<file path="src/rtl/pulse_sync_toggle_rx_mc_if.sv">
// Event port of the toggle-pulse receiver: valid/ready handshake tagged with a channel index.
interface pulse_sync_toggle_rx_mc_if #(
    parameter int CH_W = 2
) ();
    logic            evt_valid;
    logic            evt_ready;
    logic [CH_W-1:0] evt_ch;

    modport master (
        output evt_valid,
        output evt_ch,
        input  evt_ready
    );

    modport slave (
        input  evt_valid,
        input  evt_ch,
        output evt_ready
    );
endinterface

</file>
<file path="src/rtl/pulse_sync_toggle_rx_mc.sv">
// Destination-side receiver for N toggle-encoded pulse channels, serialised onto one event port.
// Define PSTR_ROUND_ROBIN_EN for round-robin channel selection; otherwise lowest index wins.
module pulse_sync_toggle_rx_mc #(
    parameter int NUM_CH      = 4,
    parameter int SYNC_STAGES = 2,
    parameter int CNT_W       = 3,
    parameter int CH_W        = 2
) (
    input  logic                            clock_b,
    input  logic                            async_rst_n,
    input  logic [NUM_CH-1:0]               tgl_a,
    output logic [NUM_CH-1:0]               pls_b,
    pulse_sync_toggle_rx_mc_if.master       evt,
    output logic [NUM_CH-1:0]               ovf,
    input  logic [NUM_CH-1:0]               ovf_clr,
    output logic                            busy
);

    logic [NUM_CH-1:0] pend_nz;
    logic [NUM_CH-1:0] dec;
    logic              evt_valid_reg;
    logic [CH_W-1:0]   evt_ch_reg;
    logic [CH_W-1:0]   sel;
    logic              sel_found;
    logic              load;

    // The output register refills whenever it is empty or being accepted this cycle.
    assign load = !evt_valid_reg || evt.evt_ready;

    generate
        for (genvar gi = 0; gi < NUM_CH; gi++) begin : g_ch
            logic [SYNC_STAGES-1:0] sync_reg;
            logic                   d_reg;
            logic [CNT_W-1:0]       pend_reg;
            logic                   ovf_reg;
            logic                   inc;
            logic                   ovf_set;

            always_ff @(posedge clock_b or negedge async_rst_n) begin
                if (!async_rst_n) begin
                    sync_reg <= '0;
                    d_reg    <= 1'b0;
                end else begin
                    sync_reg <= {sync_reg[SYNC_STAGES-2:0], tgl_a[gi]};
                    d_reg    <= sync_reg[SYNC_STAGES-1];
                end
            end

            assign pls_b[gi] = sync_reg[SYNC_STAGES-1] ^ d_reg;
            assign inc       = pls_b[gi];
            assign dec[gi]   = load && sel_found && (sel == CH_W'(gi));
            // A pulse arriving on a full counter with no drain this cycle is lost.
            assign ovf_set   = inc && !dec[gi] && (pend_reg == '1);

            always_ff @(posedge clock_b or negedge async_rst_n) begin
                if (!async_rst_n) begin
                    pend_reg <= '0;
                    ovf_reg  <= 1'b0;
                end else begin
                    if (inc && !dec[gi] && !ovf_set) begin
                        pend_reg <= pend_reg + 1'b1;
                    end else if (dec[gi] && !inc) begin
                        pend_reg <= pend_reg - 1'b1;
                    end
                    if (ovf_set) begin
                        ovf_reg <= 1'b1;
                    end else if (ovf_clr[gi]) begin
                        ovf_reg <= 1'b0;
                    end
                end
            end

            assign pend_nz[gi] = |pend_reg;
            assign ovf[gi]     = ovf_reg;
        end
    endgenerate

`ifdef PSTR_ROUND_ROBIN_EN
    logic [CH_W-1:0] ptr_reg;

    // Search begins just after the most recently loaded channel and wraps.
    always_comb begin
        int idx;
        idx       = 0;
        sel       = '0;
        sel_found = 1'b0;
        for (int off = 1; off <= NUM_CH; off++) begin
            idx = int'(ptr_reg) + off;
            if (idx >= NUM_CH) begin
                idx = idx - NUM_CH;
            end
            if (!sel_found && pend_nz[idx]) begin
                sel_found = 1'b1;
                sel       = CH_W'(idx);
            end
        end
    end

    always_ff @(posedge clock_b or negedge async_rst_n) begin
        if (!async_rst_n) begin
            ptr_reg <= CH_W'(NUM_CH - 1);
        end else if (load && sel_found) begin
            ptr_reg <= sel;
        end
    end
`else
    always_comb begin
        sel       = '0;
        sel_found = 1'b0;
        for (int i = NUM_CH - 1; i >= 0; i--) begin
            if (pend_nz[i]) begin
                sel_found = 1'b1;
                sel       = CH_W'(i);
            end
        end
    end
`endif

    always_ff @(posedge clock_b or negedge async_rst_n) begin
        if (!async_rst_n) begin
            evt_valid_reg <= 1'b0;
            evt_ch_reg    <= '0;
        end else if (load) begin
            if (sel_found) begin
                evt_valid_reg <= 1'b1;
                evt_ch_reg    <= sel;
            end else begin
                evt_valid_reg <= 1'b0;
            end
        end
    end

    assign evt.evt_valid = evt_valid_reg;
    assign evt.evt_ch    = evt_ch_reg;
    assign busy          = evt_valid_reg | (|pend_nz);

endmodule

</file>
<file path="src/flat_wrapper.sv">
// flat-port wrapper written by rule: the top's interface ports become plain ports
module pulse_sync_toggle_rx_mc_flat 
#(
    parameter int NUM_CH      = 4,
    parameter int SYNC_STAGES = 2,
    parameter int CNT_W       = 3,
    parameter int CH_W        = 2
)
  (clock_b, async_rst_n, tgl_a, pls_b, ovf, ovf_clr, busy, evt_evt_valid, evt_evt_ch, evt_evt_ready);
  pulse_sync_toggle_rx_mc_if #(.CH_W(CH_W)) evt_i ();
  input  logic clock_b;
  input  logic async_rst_n;
  input  logic [NUM_CH-1:0] tgl_a;
  output logic [NUM_CH-1:0] pls_b;
  output logic [NUM_CH-1:0] ovf;
  input  logic [NUM_CH-1:0] ovf_clr;
  output logic busy;
  output wire logic [$bits(evt_i.evt_valid)-1:0] evt_evt_valid;
  output wire logic [$bits(evt_i.evt_ch)-1:0] evt_evt_ch;
  input wire logic [$bits(evt_i.evt_ready)-1:0] evt_evt_ready;
  assign evt_evt_valid = evt_i.evt_valid;
  assign evt_evt_ch = evt_i.evt_ch;
  assign evt_i.evt_ready = evt_evt_ready;
  pulse_sync_toggle_rx_mc #(.NUM_CH(NUM_CH), .SYNC_STAGES(SYNC_STAGES), .CNT_W(CNT_W), .CH_W(CH_W)) u_core (.clock_b(clock_b), .async_rst_n(async_rst_n), .tgl_a(tgl_a), .pls_b(pls_b), .evt(evt_i), .ovf(ovf), .ovf_clr(ovf_clr), .busy(busy));
endmodule
</file>
<file path="config.mk">
export PLATFORM = asap7
export DESIGN_NAME = pulse_sync_toggle_rx_mc_flat
export DESIGN_NICKNAME = d
export VERILOG_FILES = /design/src/rtl/pulse_sync_toggle_rx_mc_if.sv /design/src/rtl/pulse_sync_toggle_rx_mc.sv /design/src/flat_wrapper.sv
export SDC_FILE = /design/constraint.sdc
export NUM_CORES = 1
export LEC_CHECK = 0
export ABC_CLOCK_PERIOD_IN_PS = 1180
export BUFFER_PORTS_ARGS = -buffer_cell BUFx3_ASAP7_75t_R
export CAP_MARGIN = 30
export CELL_PAD_IN_SITES_DETAIL_PLACEMENT = 1
export CELL_PAD_IN_SITES_GLOBAL_PLACEMENT = 1
export CORE_UTILIZATION = 40
export CORNER = WC
export DETAILED_ROUTE_END_ITERATION = 12
export PLACE_DENSITY_LB_ADDON = 0.1
export SLEW_MARGIN = 0
export SYNTH_ARGS = -nofsm -noshare
export SYNTH_HDL_FRONTEND = slang
export SYNTH_SLANG_ARGS = --single-unit
</file>
<file path="constraint.sdc">
# times in ps, capacitances in fF
create_clock -name clock_b -period 1180 [get_ports clock_b]
set_input_delay 177 -clock clock_b [delete_from_list [all_inputs] [get_ports clock_b]]
set_output_delay 177 -clock clock_b [all_outputs]
set_load 1 [all_outputs]
</file>
==> qor.yml, run 1 <==
track_usage_pct: 5.58
grt_max_degree: 32
ctsHoldBuffers: 0
cts-root-buf: "BUFx2"
final_area_um2: 29.0
routabilityCongestion: 0.575
cp.buffers_inverters: 2
startpoint: "u_core.g_ch[2].pend_reg[0]"
irDropWorstVdd_v: 0.000587
netlist_area_um2: 25.1
critPathCapture: "busy"
crit_family: "simple AND/OR/NAND/NOR gates"
finalSetupViolCount: 0
rsz0062_at_grt: "false"
start_util_pct: 40.7
hold_viol: 0
timing.rr.start: "u_core.g_ch[0].pend_reg[2]"
seq_area_frac_synth_pct: 46.8
fp.dieArea_um2: 98.5
area_growth_pct: 15.3
grt_pass1_wl_um: 699
place_area_um2: 28.2
die_w_um: 9.93
clk_pin_slew_worst_paths_ps: 49
wl_per_cell_um: 1.54
period_needed_ps: 619
cpPeakStageDelay_ps: 139
ys_ff_latch: 31
cp.required_ps: 1003
fmax_mhz: 1620
path_max_fanout: 9
cp-end-kind: "output pin"
clock_skew_ps: 8.82
io_buffers: 22
post_drt_via_cell_ratio: 5.66
path_class: "reg -> out"
maxSlewHeadroom_pct: 54.9
die_h_um: 9.93
drtIter0Drc: 28
power.density_mw_per_mm2: 2860
postCtsSetupBuffers: 0
hp-class: "reg -> reg"
yosysWarnings: 1
avgSynthCellArea_um2: 0.145
tns_ps: 0
drt_wl_total_um: 418
critical_path.startpoint_type: "register"
synthArstFlopShare_pct: 100
io_pins: 23
synth_cell_types: 34
coreArea_um2: 61.7
h-tree-depth: 2
dp.final_hpwl_um: 313
finalMaxSlewViolations: 0
gr-total-overflow: 0
wl_m2_um: 160
cpMaxStageDelayCell: "DFFASRHQNx1"
p_total_mw: 0.0829
period_share_pct: 52.4
path_cells: "AND3x1 -> AND2x2 -> AND4x1 -> INVx1 -> BUFx3"
cts_max_path_buffers: 2
rows: 29
worstReg2RegEnd: "u_core.g_ch[0].pend_reg[2]"
via_count: 1540
largest_reg_flops: 12
tightestPinTransition_ps: 144
use_m2_pct: 11.4
rrSetupSlack_ps: 670
ff2ff_path_depth: 7
m4_length_um: 19
wl_m3_um: 223
finalHoldWorstSlack_ps: 58.3
grtUsagem4_pct: 1.99
drc: 0
clk_latency_ps: 76
first_pass_iters: 3
clock_sinks: 31
cp_num_cells: 5
drive_above_1_share_pct: 24.8
antennaDiodeCount: 0
outcome: "finished clean"
cts_tree: "done"
synthCells: 173
grt-busiest-layer: "M3"
cp.arrival_ps: 442
nets: 225
ant_nets: 0
ctsResizeCount: 0
p_leak_nw: 252
grt_use_m3_pct: 11.7
synth_ff_type: "DFFASRHQNx1"
maxCapViolations: 0
grt_pass1_vias: 1541
cts_buffers: 5
-- metrics by stage --
step           instances  setup WS (ps)  util [%]
6_report             272            561      46.9
5_1_grt              272            536      46.9
4_1_cts              272            556      46.9
3_5_place_dp         264            642      45.7
3_3_place_gp         264            656      45.7
2_1_floorplan        203            680         -
-- synthesized netlist by cell type (all sizes together), types with 2 or more instances --
cell,n,area (µm²)
INV,30,1.34
XNOR2,7,1.15
AOI21,4,0.467
OR3,11,0.962
NOR2,5,0.437
OAI21,11,1.28
OA21,4,0.408
AND2,3,0.262
NAND2,4,0.350
BUF,19,1.88
DFFASRHQN,31,11.8
AND3,13,1.28
AO21,12,1.08
NAND3,2,0.321
OA211,3,0.350
OR4,4,0.408
-- placed cells by master (no fill, tap or decap) --
cell | synthesis | final
DFFASRHQNx1 | 31 | 31
TIEHIx1 | 1 | 31
INVx1 | 29 | 29
BUFx3 | 1 | 22
OR3x1 | 11 | 11
OAI21x1 | 11 | 11
AND3x1 | 10 | 10
AO21x1 | 10 | 10
BUFx2 | 13 | 6
XNOR2x2 | 5 | 5
NOR2x1 | 5 | 5
OA21x2 | 4 | 4
NAND2x1 | 4 | 4
OR4x1 | 4 | 4
AOI21x1 | 4 | 4
AND2x2 | 3 | 3
OA211x2 | 3 | 3
AND3x2 | 2 | 2
NAND3x1 | 2 | 2
AO21x2 | 2 | 2
XNOR2x1 | 2 | 2
BUFx8 | 0 | 2
INVx3 | 1 | 1
AND4x1 | 1 | 1
OR2x2 | 1 | 1
AND3x4 | 1 | 1
OAI22x1 | 1 | 1
AOI22x1 | 1 | 1
AO31x2 | 1 | 1
AOI211x1 | 1 | 1
AND5x1 | 1 | 1
AO221x1 | 1 | 1
FAx1 | 1 | 1
-- where the power goes --
group          switching [mW]  internal, mW  total [mW]  leakage, nW
logic                  0.0130        0.0157      0.0288          160
clock network         0.00798       0.00845      0.0164         12.3
registers             0.00878        0.0288      0.0376         79.6
total                  0.0297        0.0529      0.0829          252
-- routing by layer --
metal | vias up | share of wire, %
M1 | 599 | -
M2 | 876 | 38
M3 | 44 | 53
M4 | 21 | 4.5
M5 | 0 | 3.6
M6 | 0 | 0
M7 | - | 0
-- area by class of cell --
type,instances,area [µm²]
fillers,409,32.8
multi-input cells,92,10.1
tie cells,31,1.36
repair buffers,22,1.92
well taps,58,1.69
inverters,30,1.34
clock buffers,8,0.787
flip-flops and latches,31,11.8
-- worst min path at each step --
stage	startpoint	endpoint	depth (start not counted)
after detailed placement	u_core.g_ch[3].sync_reg[0]	u_core.g_ch[3].sync_reg[1]	1
after CTS	u_core.g_ch[1].sync_reg[0]	u_core.g_ch[1].sync_reg[1]	1
after global placement	u_core.g_ch[0].sync_reg[0]	u_core.g_ch[0].sync_reg[1]	1
after global routing	u_core.g_ch[1].sync_reg[0]	u_core.g_ch[1].sync_reg[1]	1
after floorplan	u_core.g_ch[0].sync_reg[0]	u_core.g_ch[0].sync_reg[1]	1
final	u_core.g_ch[1].sync_reg[0]	u_core.g_ch[1].sync_reg[1]	1
-- kinds of logic (layout without fill, tap and decap cells) --
family,after synthesis,in the layout,synth area share (%)
compound gates,39,39,17.6
xor+xnor,7,7,4.58
fa+ha+maj,1,1,0.812
buf+inv,49,60,12.8
flops,31,31,46.8
other cells,1,31,0.174
simple gates,45,45,17.2
(Power assumes the default switching activity.)
==> run 2: changes to the inputs <==
Settings changed: ABC_CLOCK_PERIOD_IN_PS 1180 to 515.
Clock period 1180 ps to 515 ps, I/O delays scaled along.
==> run 2 against run 1 <==
Net effect: sequential power grew 100%; sequential share of layout area shrank 1.6 points; sequential cell count is the same; cell count grew 5.9%; utilization grew 1.9 points; combinational power grew to 2.8 times the previous value; total power grew 140%; routed wire length grew 0.48%; global-route usage grew 0.12 points; register-to-register slack lost 620 ps.
==> qor.yml, run 2 (synthesis gave the netlist of run 1 again) <==
outcome: "finished clean"
ff2ff_path_depth: 7  # unchanged
path_cells: "AND3x1 -> BUFx2 -> AND4x1 -> INVx1 -> BUFx3"
via_count: 1620  # +5.2%
cpPeakStageDelay_ps: 123  # -16 ps
cp.arrival_ps: 395  # -47 ps
track_usage_pct: 5.70  # +0.12 points
grt_pass1_wl_um: 729  # +4.3%
cpMaxStageDelayCell: "DFFASRHQNx1"
place_inst: 272  # +3.0%
rows: 29  # unchanged
finalSetupViolCount: 0  # unchanged
drt_wl_total_um: 420  # +0.48%
cp-end-kind: "output pin"
cp.required_ps: 438  # -565 ps
die_h_um: 9.93  # unchanged
gr-total-overflow: 0  # unchanged
path_class: "reg -> out"
dp.final_hpwl_um: 317  # +1.0%
die_w_um: 9.93  # unchanged
hold_viol: 0  # unchanged
first_pass_iters: 3  # unchanged
io_buffers: 22  # unchanged
area_growth_pct: 19.9
cp_num_cells: 5  # unchanged
h-tree-depth: 2  # unchanged
nets: 241  # +7.1%
clk_latency_ps: 75  # about the same
drive_above_1_share_pct: 30.0  # +5.2 points
crit_family: "flip-flops"
cts_tree: "done"
cts_buffers: 5  # unchanged
grt_pass1_vias: 1661  # +7.8%
maxCapViolations: 0  # unchanged
routabilityCongestion: 0.596  # +3.6%
clk_pin_slew_worst_paths_ps: 43  # -6 ps
tightestPinTransition_ps: 144  # -0.527 ps
final_cells: 288  # +5.9%
maxSlewHeadroom_pct: 55.0  # +0.16 points
irDropWorstVdd_v: 0.00146  # +150%
coreArea_um2: 61.7  # unchanged
fmax_mhz: 2120
cp.buffers_inverters: 3  # +1
cts-root-buf: "BUFx2"
clock_skew_ps: 6.79  # -2.03 ps
period_share_pct: 91.6
largest_reg_flops: 12  # unchanged
tns_ps: 0  # unchanged
path_max_fanout: 7  # -2
cts_max_path_buffers: 2  # unchanged
critical_path.startpoint_type: "register"
period_needed_ps: 472
final_cell_mix: "DFFASRHQNx1, TIEHIx1, INVx1, BUFx2, BUFx3"
wl_per_cell_um: 1.46  # -5.1%
power.density_mw_per_mm2: 6490  # +130%
fill_cells: 415  # +1.5%
grt_max_degree: 32  # unchanged
hp-class: "in -> async"
post_drt_via_cell_ratio: 5.63  # -0.65%
ant_nets: 0  # unchanged
antennaDiodeCount: 0  # unchanged
start_util_pct: 40.7  # unchanged
drtIter0Drc: 22  # -21%
finalMaxSlewViolations: 0  # unchanged
drc: 0  # unchanged
ctsResizeCount: 0  # unchanged
p_leak_nw: 272  # +7.8%
fp.dieArea_um2: 98.5  # unchanged
clock_sinks: 31  # unchanged
io_pins: 23  # unchanged
rsz0062_at_grt: "false"
run 2: where the power goes:
group | switching (mW) | total, mW | internal [mW] | leakage (nW)
registers | 0.0103 | 0.0762 | 0.0658 | 79.6
clock network | 0.0185 | 0.0379 | 0.0194 | 12.3
logic | 0.0410 | 0.0814 | 0.0402 | 180
total | 0.0698 | 0.195 | 0.125 | 272
run 2: layout make-up:
type / instances / area [µm²] / share of cell area (%)
sequential: 31 / 11.8 / 39.0
multi-input combinational: 92 / 10.1 / 33.6
inverter: 30 / 1.34 / 4.45
tie: 31 / 1.36 / 4.50
tap: 58 / 1.69 / 5.61
clock buffer: 8 / 0.787 / 2.61
timing repair buffer: 38 / 3.09 / 10.3
run 2: what timing repair did:
item / in CTS / in global routing
endpoints found under the hold margin: 5 / 3
setup buffers: 0 / 0
setup endpoints to repair: 0 / 0
hold buffers: 5 / 3
run 2: final timing paths:
| kind | startpoint | to | slack, ps |
|---|---|---|---|
| min in group clock_b | tgl_a[3] | u_core.g_ch[3].sync_reg[0] | 19 |
| hold / removal | async_rst_n | u_core.g_ch[0].ovf_reg | 12 |
| setup / recovery | u_core.g_ch[0].pend_reg[2] | busy | 43 |
| max in group asynchronous | async_rst_n | u_core.g_ch[1].ovf_reg | 461 |
| hold reg to reg | u_core.g_ch[0].sync_reg[0] | u_core.g_ch[0].sync_reg[1] | 65 |
| setup reg to reg | u_core.g_ch[0].pend_reg[2] | u_core.g_ch[0].pend_reg[2] | 48 |
run 2: layer usage:
layer	global-route usage, %	vias up	routed length [µm]
M1	-	630	-
M2	11.0	896	148
M3	12.3	68	226
M4	1.99	26	26
M5	2.42	0	19
M6	0	0	0
M7	0	-	0
run 2: metrics by stage:
| stage | area (µm²) | util (%) | hold WS (ps) | power [mW] | setup WS, ps |
|---|---|---|---|---|---|
| 6_report | 30.1 | 48.8 | 11.6 | 0.195 | 43.2 |
| 5_1_grt | 30.1 | 48.8 | 9.94 | 0.203 | 23.3 |
| 4_1_cts | 29.9 | 48.5 | 0.192 | 0.196 | 41.5 |
| 3_5_place_dp | 28.8 | 46.6 | 68.9 | 0.158 | 50.4 |
| 3_3_place_gp | 28.8 | 46.6 | 67.4 | 0.155 | 73.3 |
| 2_1_floorplan | 26.4 | - | 49.0 | 0.150 | 46.2 |
==> run 3: changes to the inputs <==
Settings changed: ABC_AREA set to 1.
==> run 3 against run 2 <==
Net effect: die area is 4.5% higher; routed wire length decreased by 1.2%; via count down 3.0%; sequential cell count did not move; clock skew increased by 1.3 ps; final area increased by 5.7%; non-clock buffer count decreased by 10; cell count up 3.8%; critical path depth grew 4; hold slack got worse by 5.6 ps; clock power decreased by 7.7%; critical path type is now reg -> reg; highest routed layer unchanged.
==> qor.yml, run 3 <==
io_pins: 23  # unchanged
synthArstFlopShare_pct: 100  # unchanged
clkPwrFrac_pct: 14.4  # -5.0 points
fp.dieArea_um2: 103  # +4.5%
gr-total-overflow: 0  # unchanged
avgSynthCellArea_um2: 0.144  # -1.2%
cts_tree: "done"
tightestPinTransition_ps: 150  # +6.10 ps
drc: 0  # unchanged
crit_family: "flip-flops"
wl_m2_um: 171  # +16%
synth_comb_area_leader: "simple AND/OR/NAND/NOR gates"
synth-adder-area-share_pct: 0.768  # -0.044 points
place_area_um2: 30.8  # +6.9%
synth_area_leaders: "DFFASRHQNx1, NOR2x1, INVx1"
synth-compound-area-share_pct: 11.1  # -6.5 points
cp.required_ps: 564  # +126 ps
synth.most_common_cell: "INVx1"
yosysWarnings: 1  # unchanged
maxCapViolations: 0  # unchanged
outcome: "finished clean"
power.density_mw_per_mm2: 7650  # +18%
drt_wl_total_um: 415  # -1.2%
seq_area_frac_synth_pct: 44.2  # -2.5 points
cts-root-buf: "BUFx2"
rows: 29  # unchanged
via_count: 1571  # -3.0%
cp.arrival_ps: 538  # +143 ps
dp.final_hpwl_um: 340  # +7.4%
final_cells: 299  # +3.8%
power.share.combinational_pct: 46.9  # +5.3 points
p_total_mw: 0.244  # +25%
synthCells: 185  # +6.9%
routabilityCongestion: 0.581  # -2.5%
final_area_um2: 31.8  # +5.7%
nets: 252  # +4.6%
period_share_pct: 95.0  # +3.4 points
final_common_cell: "INVx1"
place_inst: 286  # +5.1%
rsz0062_at_grt: "false"
h-tree-depth: 2  # unchanged
cpPeakStageDelay_ps: 135  # +12 ps
ys_ff_latch: 31  # unchanged
postCtsSetupBuffers: 0  # unchanged
ant_nets: 0  # unchanged
ctsResizeCount: 0  # unchanged
clk_latency_ps: 74  # about the same
tns_ps: 0  # unchanged
path_class: "reg -> reg"
fmax_mhz: 2040  # -3.6%
synth_ff_type: "DFFASRHQNx1"
track_usage_pct: 5.56  # -0.14 points
cpMaxStageDelayCell: "DFFASRHQNx1"
seqPwrFrac_pct: 38.7  # -0.3 points
p_sw_share_pct: 41.4  # +5.6 points
irDropWorstVdd_v: 0.00162  # +11%
cp-end-kind: "register"
power_switching_mw: 0.101  # +44%
hp-class: "in -> reg"
hold_viol: 0  # unchanged
die_h_um: 10.1  # +2.2%
clock_sinks: 31  # unchanged
wl_m3_um: 213  # -5.8%
synth_cell_types: 29  # -15%
drive_above_1_share_pct: 28.6  # -1.4 points
grt_max_degree: 32  # unchanged
path_max_fanout: 4  # -3
synthSimpleGateAreaFrac_pct: 27.5  # +10 points
largest_reg_flops: 12  # unchanged
clock_skew_ps: 8.08  # +1.30 ps
synth_top_area_share_pct: 44.2  # -2.5 points
finalHoldWorstSlack_ps: 6.05  # -5.57 ps
m4_length_um: 22  # -15%
cts_max_path_buffers: 2  # unchanged
synth_area_leader_cell: "DFFASRHQNx1"
period_needed_ps: 489  # +17.6 ps
cp.buffers_inverters: 2  # -1
path_cells: "INVx1 -> NOR2x1 -> OAI21x1 -> NOR2x1 -> FAx1 -> INVx1 -> NAND2x1 -> OA21x2 -> XNOR2x2"
netlist_area_um2: 26.6  # +5.7%
synthTopCellsByCount: "INVx1, DFFASRHQNx1, NOR2x1, NAND2x1, BUFx2"
final_cell_mix: "INVx1, DFFASRHQNx1, TIEHIx1, NOR2x1, BUFx3"
antennaDiodeCount: 0  # unchanged
die_w_um: 10.1  # +2.2%
fill_cells: 438  # +5.5%
post_drt_via_cell_ratio: 5.25  # -6.6%
area_growth_pct: 19.9  # about the same
synth-xor-area-share_pct: 6.20  # +1.6 points
clk_pin_slew_worst_paths_ps: 44  # about the same
wl_per_cell_um: 1.39  # -4.8%
io_buffers: 22  # unchanged
intPower_mw: 0.143  # +14%
grt_pass1_wl_um: 724  # -0.69%
first_pass_iters: 3  # unchanged
start_util_pct: 41.9  # +1.2 points
critical_path.startpoint_type: "register"
drtIter0Drc: 18  # -18%
finalSetupViolCount: 0  # unchanged
p_leak_nw: 277  # +2.0%
coreArea_um2: 63.4  # +2.7%
maxSlewHeadroom_pct: 53.1  # -1.9 points
finalMaxSlewViolations: 0  # unchanged
grt_pass1_vias: 1641  # -1.2%
cts_buffers: 5  # unchanged
run 3: changes by cell type after synthesis, sizes merged, moves of 4 or more:
cell,delta
AND2,+4
AND3,-9
AO21,-7
BUF,-9
INV,+8
NAND2,+17
NAND3,+5
NOR2,+20
OR3,-7
OR4,-4
XOR2,+6
run 3: per-layer routing:
metal	vias up	share of wire, %	global-route usage, %
M1	623	-	-
M2	892	41	12.0
M3	44	51	11.6
M4	12	5.3	2.11
M5	0	1.9	1.31
M6	0	0	0
M7	-	0	0
run 3: layout make-up:
| cell class | instances | area, µm² | area share (%) |
|---|---|---|---|
| timing repair buffer | 28 | 2.36 | 7.42 |
| clock buffer | 8 | 0.714 | 2.24 |
| tie | 31 | 1.36 | 4.26 |
| tap | 58 | 1.69 | 5.31 |
| inverter | 38 | 1.85 | 5.82 |
| multi-input combinational | 105 | 12.1 | 38.0 |
| sequential | 31 | 11.8 | 36.9 |
run 3: repair_timing:
action	4_1_cts	5_1_grt
endpoints found under the setup margin	0	0
hold endpoints to repair	5	0
hold buffers	5	0
run 3: cells by family after synthesis:
group                      Yosys count
buffers and inverters               48
other                                1
AOI/OAI and AO/OA                   26
and+or+nand+nor                     68
adders and majority gates            1
xor gates and xnor gates            10
DFF                                 31
run 3: power groups by stage:
stage	Sequential (mW)	Combinational [mW]	Clock (mW)
3_3_place_gp	0.0954	0.112	0
2_1_floorplan	0.0931	0.104	0
6_report	0.0943	0.114	0.0350
4_1_cts	0.0945	0.115	0.0360
5_1_grt	0.0961	0.121	0.0374
3_5_place_dp	0.0960	0.114	0
run 3: final timing paths:
check	depth (start not counted)	startpoint	to	slack [ps]
worst max-delay path	9	u_core.g_ch[0].pend_reg[0]	u_core.g_ch[0].pend_reg[2]	26
worst min-delay path	2	ovf_clr[0]	u_core.g_ch[0].ovf_reg	6
worst max register to register	9	u_core.g_ch[0].pend_reg[0]	u_core.g_ch[0].pend_reg[2]	26
worst min register to register	1	u_core.g_ch[0].sync_reg[0]	u_core.g_ch[0].sync_reg[1]	66
max in group asynchronous	1	async_rst_n	u_core.g_ch[0].sync_reg[0]	455
min in group asynchronous	1	async_rst_n	u_core.g_ch[2].pend_reg[1]	13
run 3: per-stage QoR:
step	utilization, %	setup WS (ps)
6_report	50.2	25.5
2_1_floorplan	-	56.1
4_1_cts	50.2	23.5
3_5_place_dp	48.5	27.0
5_1_grt	50.2	0.796
3_3_place_gp	48.5	46.1
run 3: worst register-to-register path, stage delays in order, from the launching register on:
cell and delay [ps]:
DFFASRHQNx1 135, INVx1 43, NOR2x1 41, OAI21x1 41, NOR2x1 39, FAx1 38
INVx1 33, NAND2x1 27, OA21x2 35, XNOR2x2 33
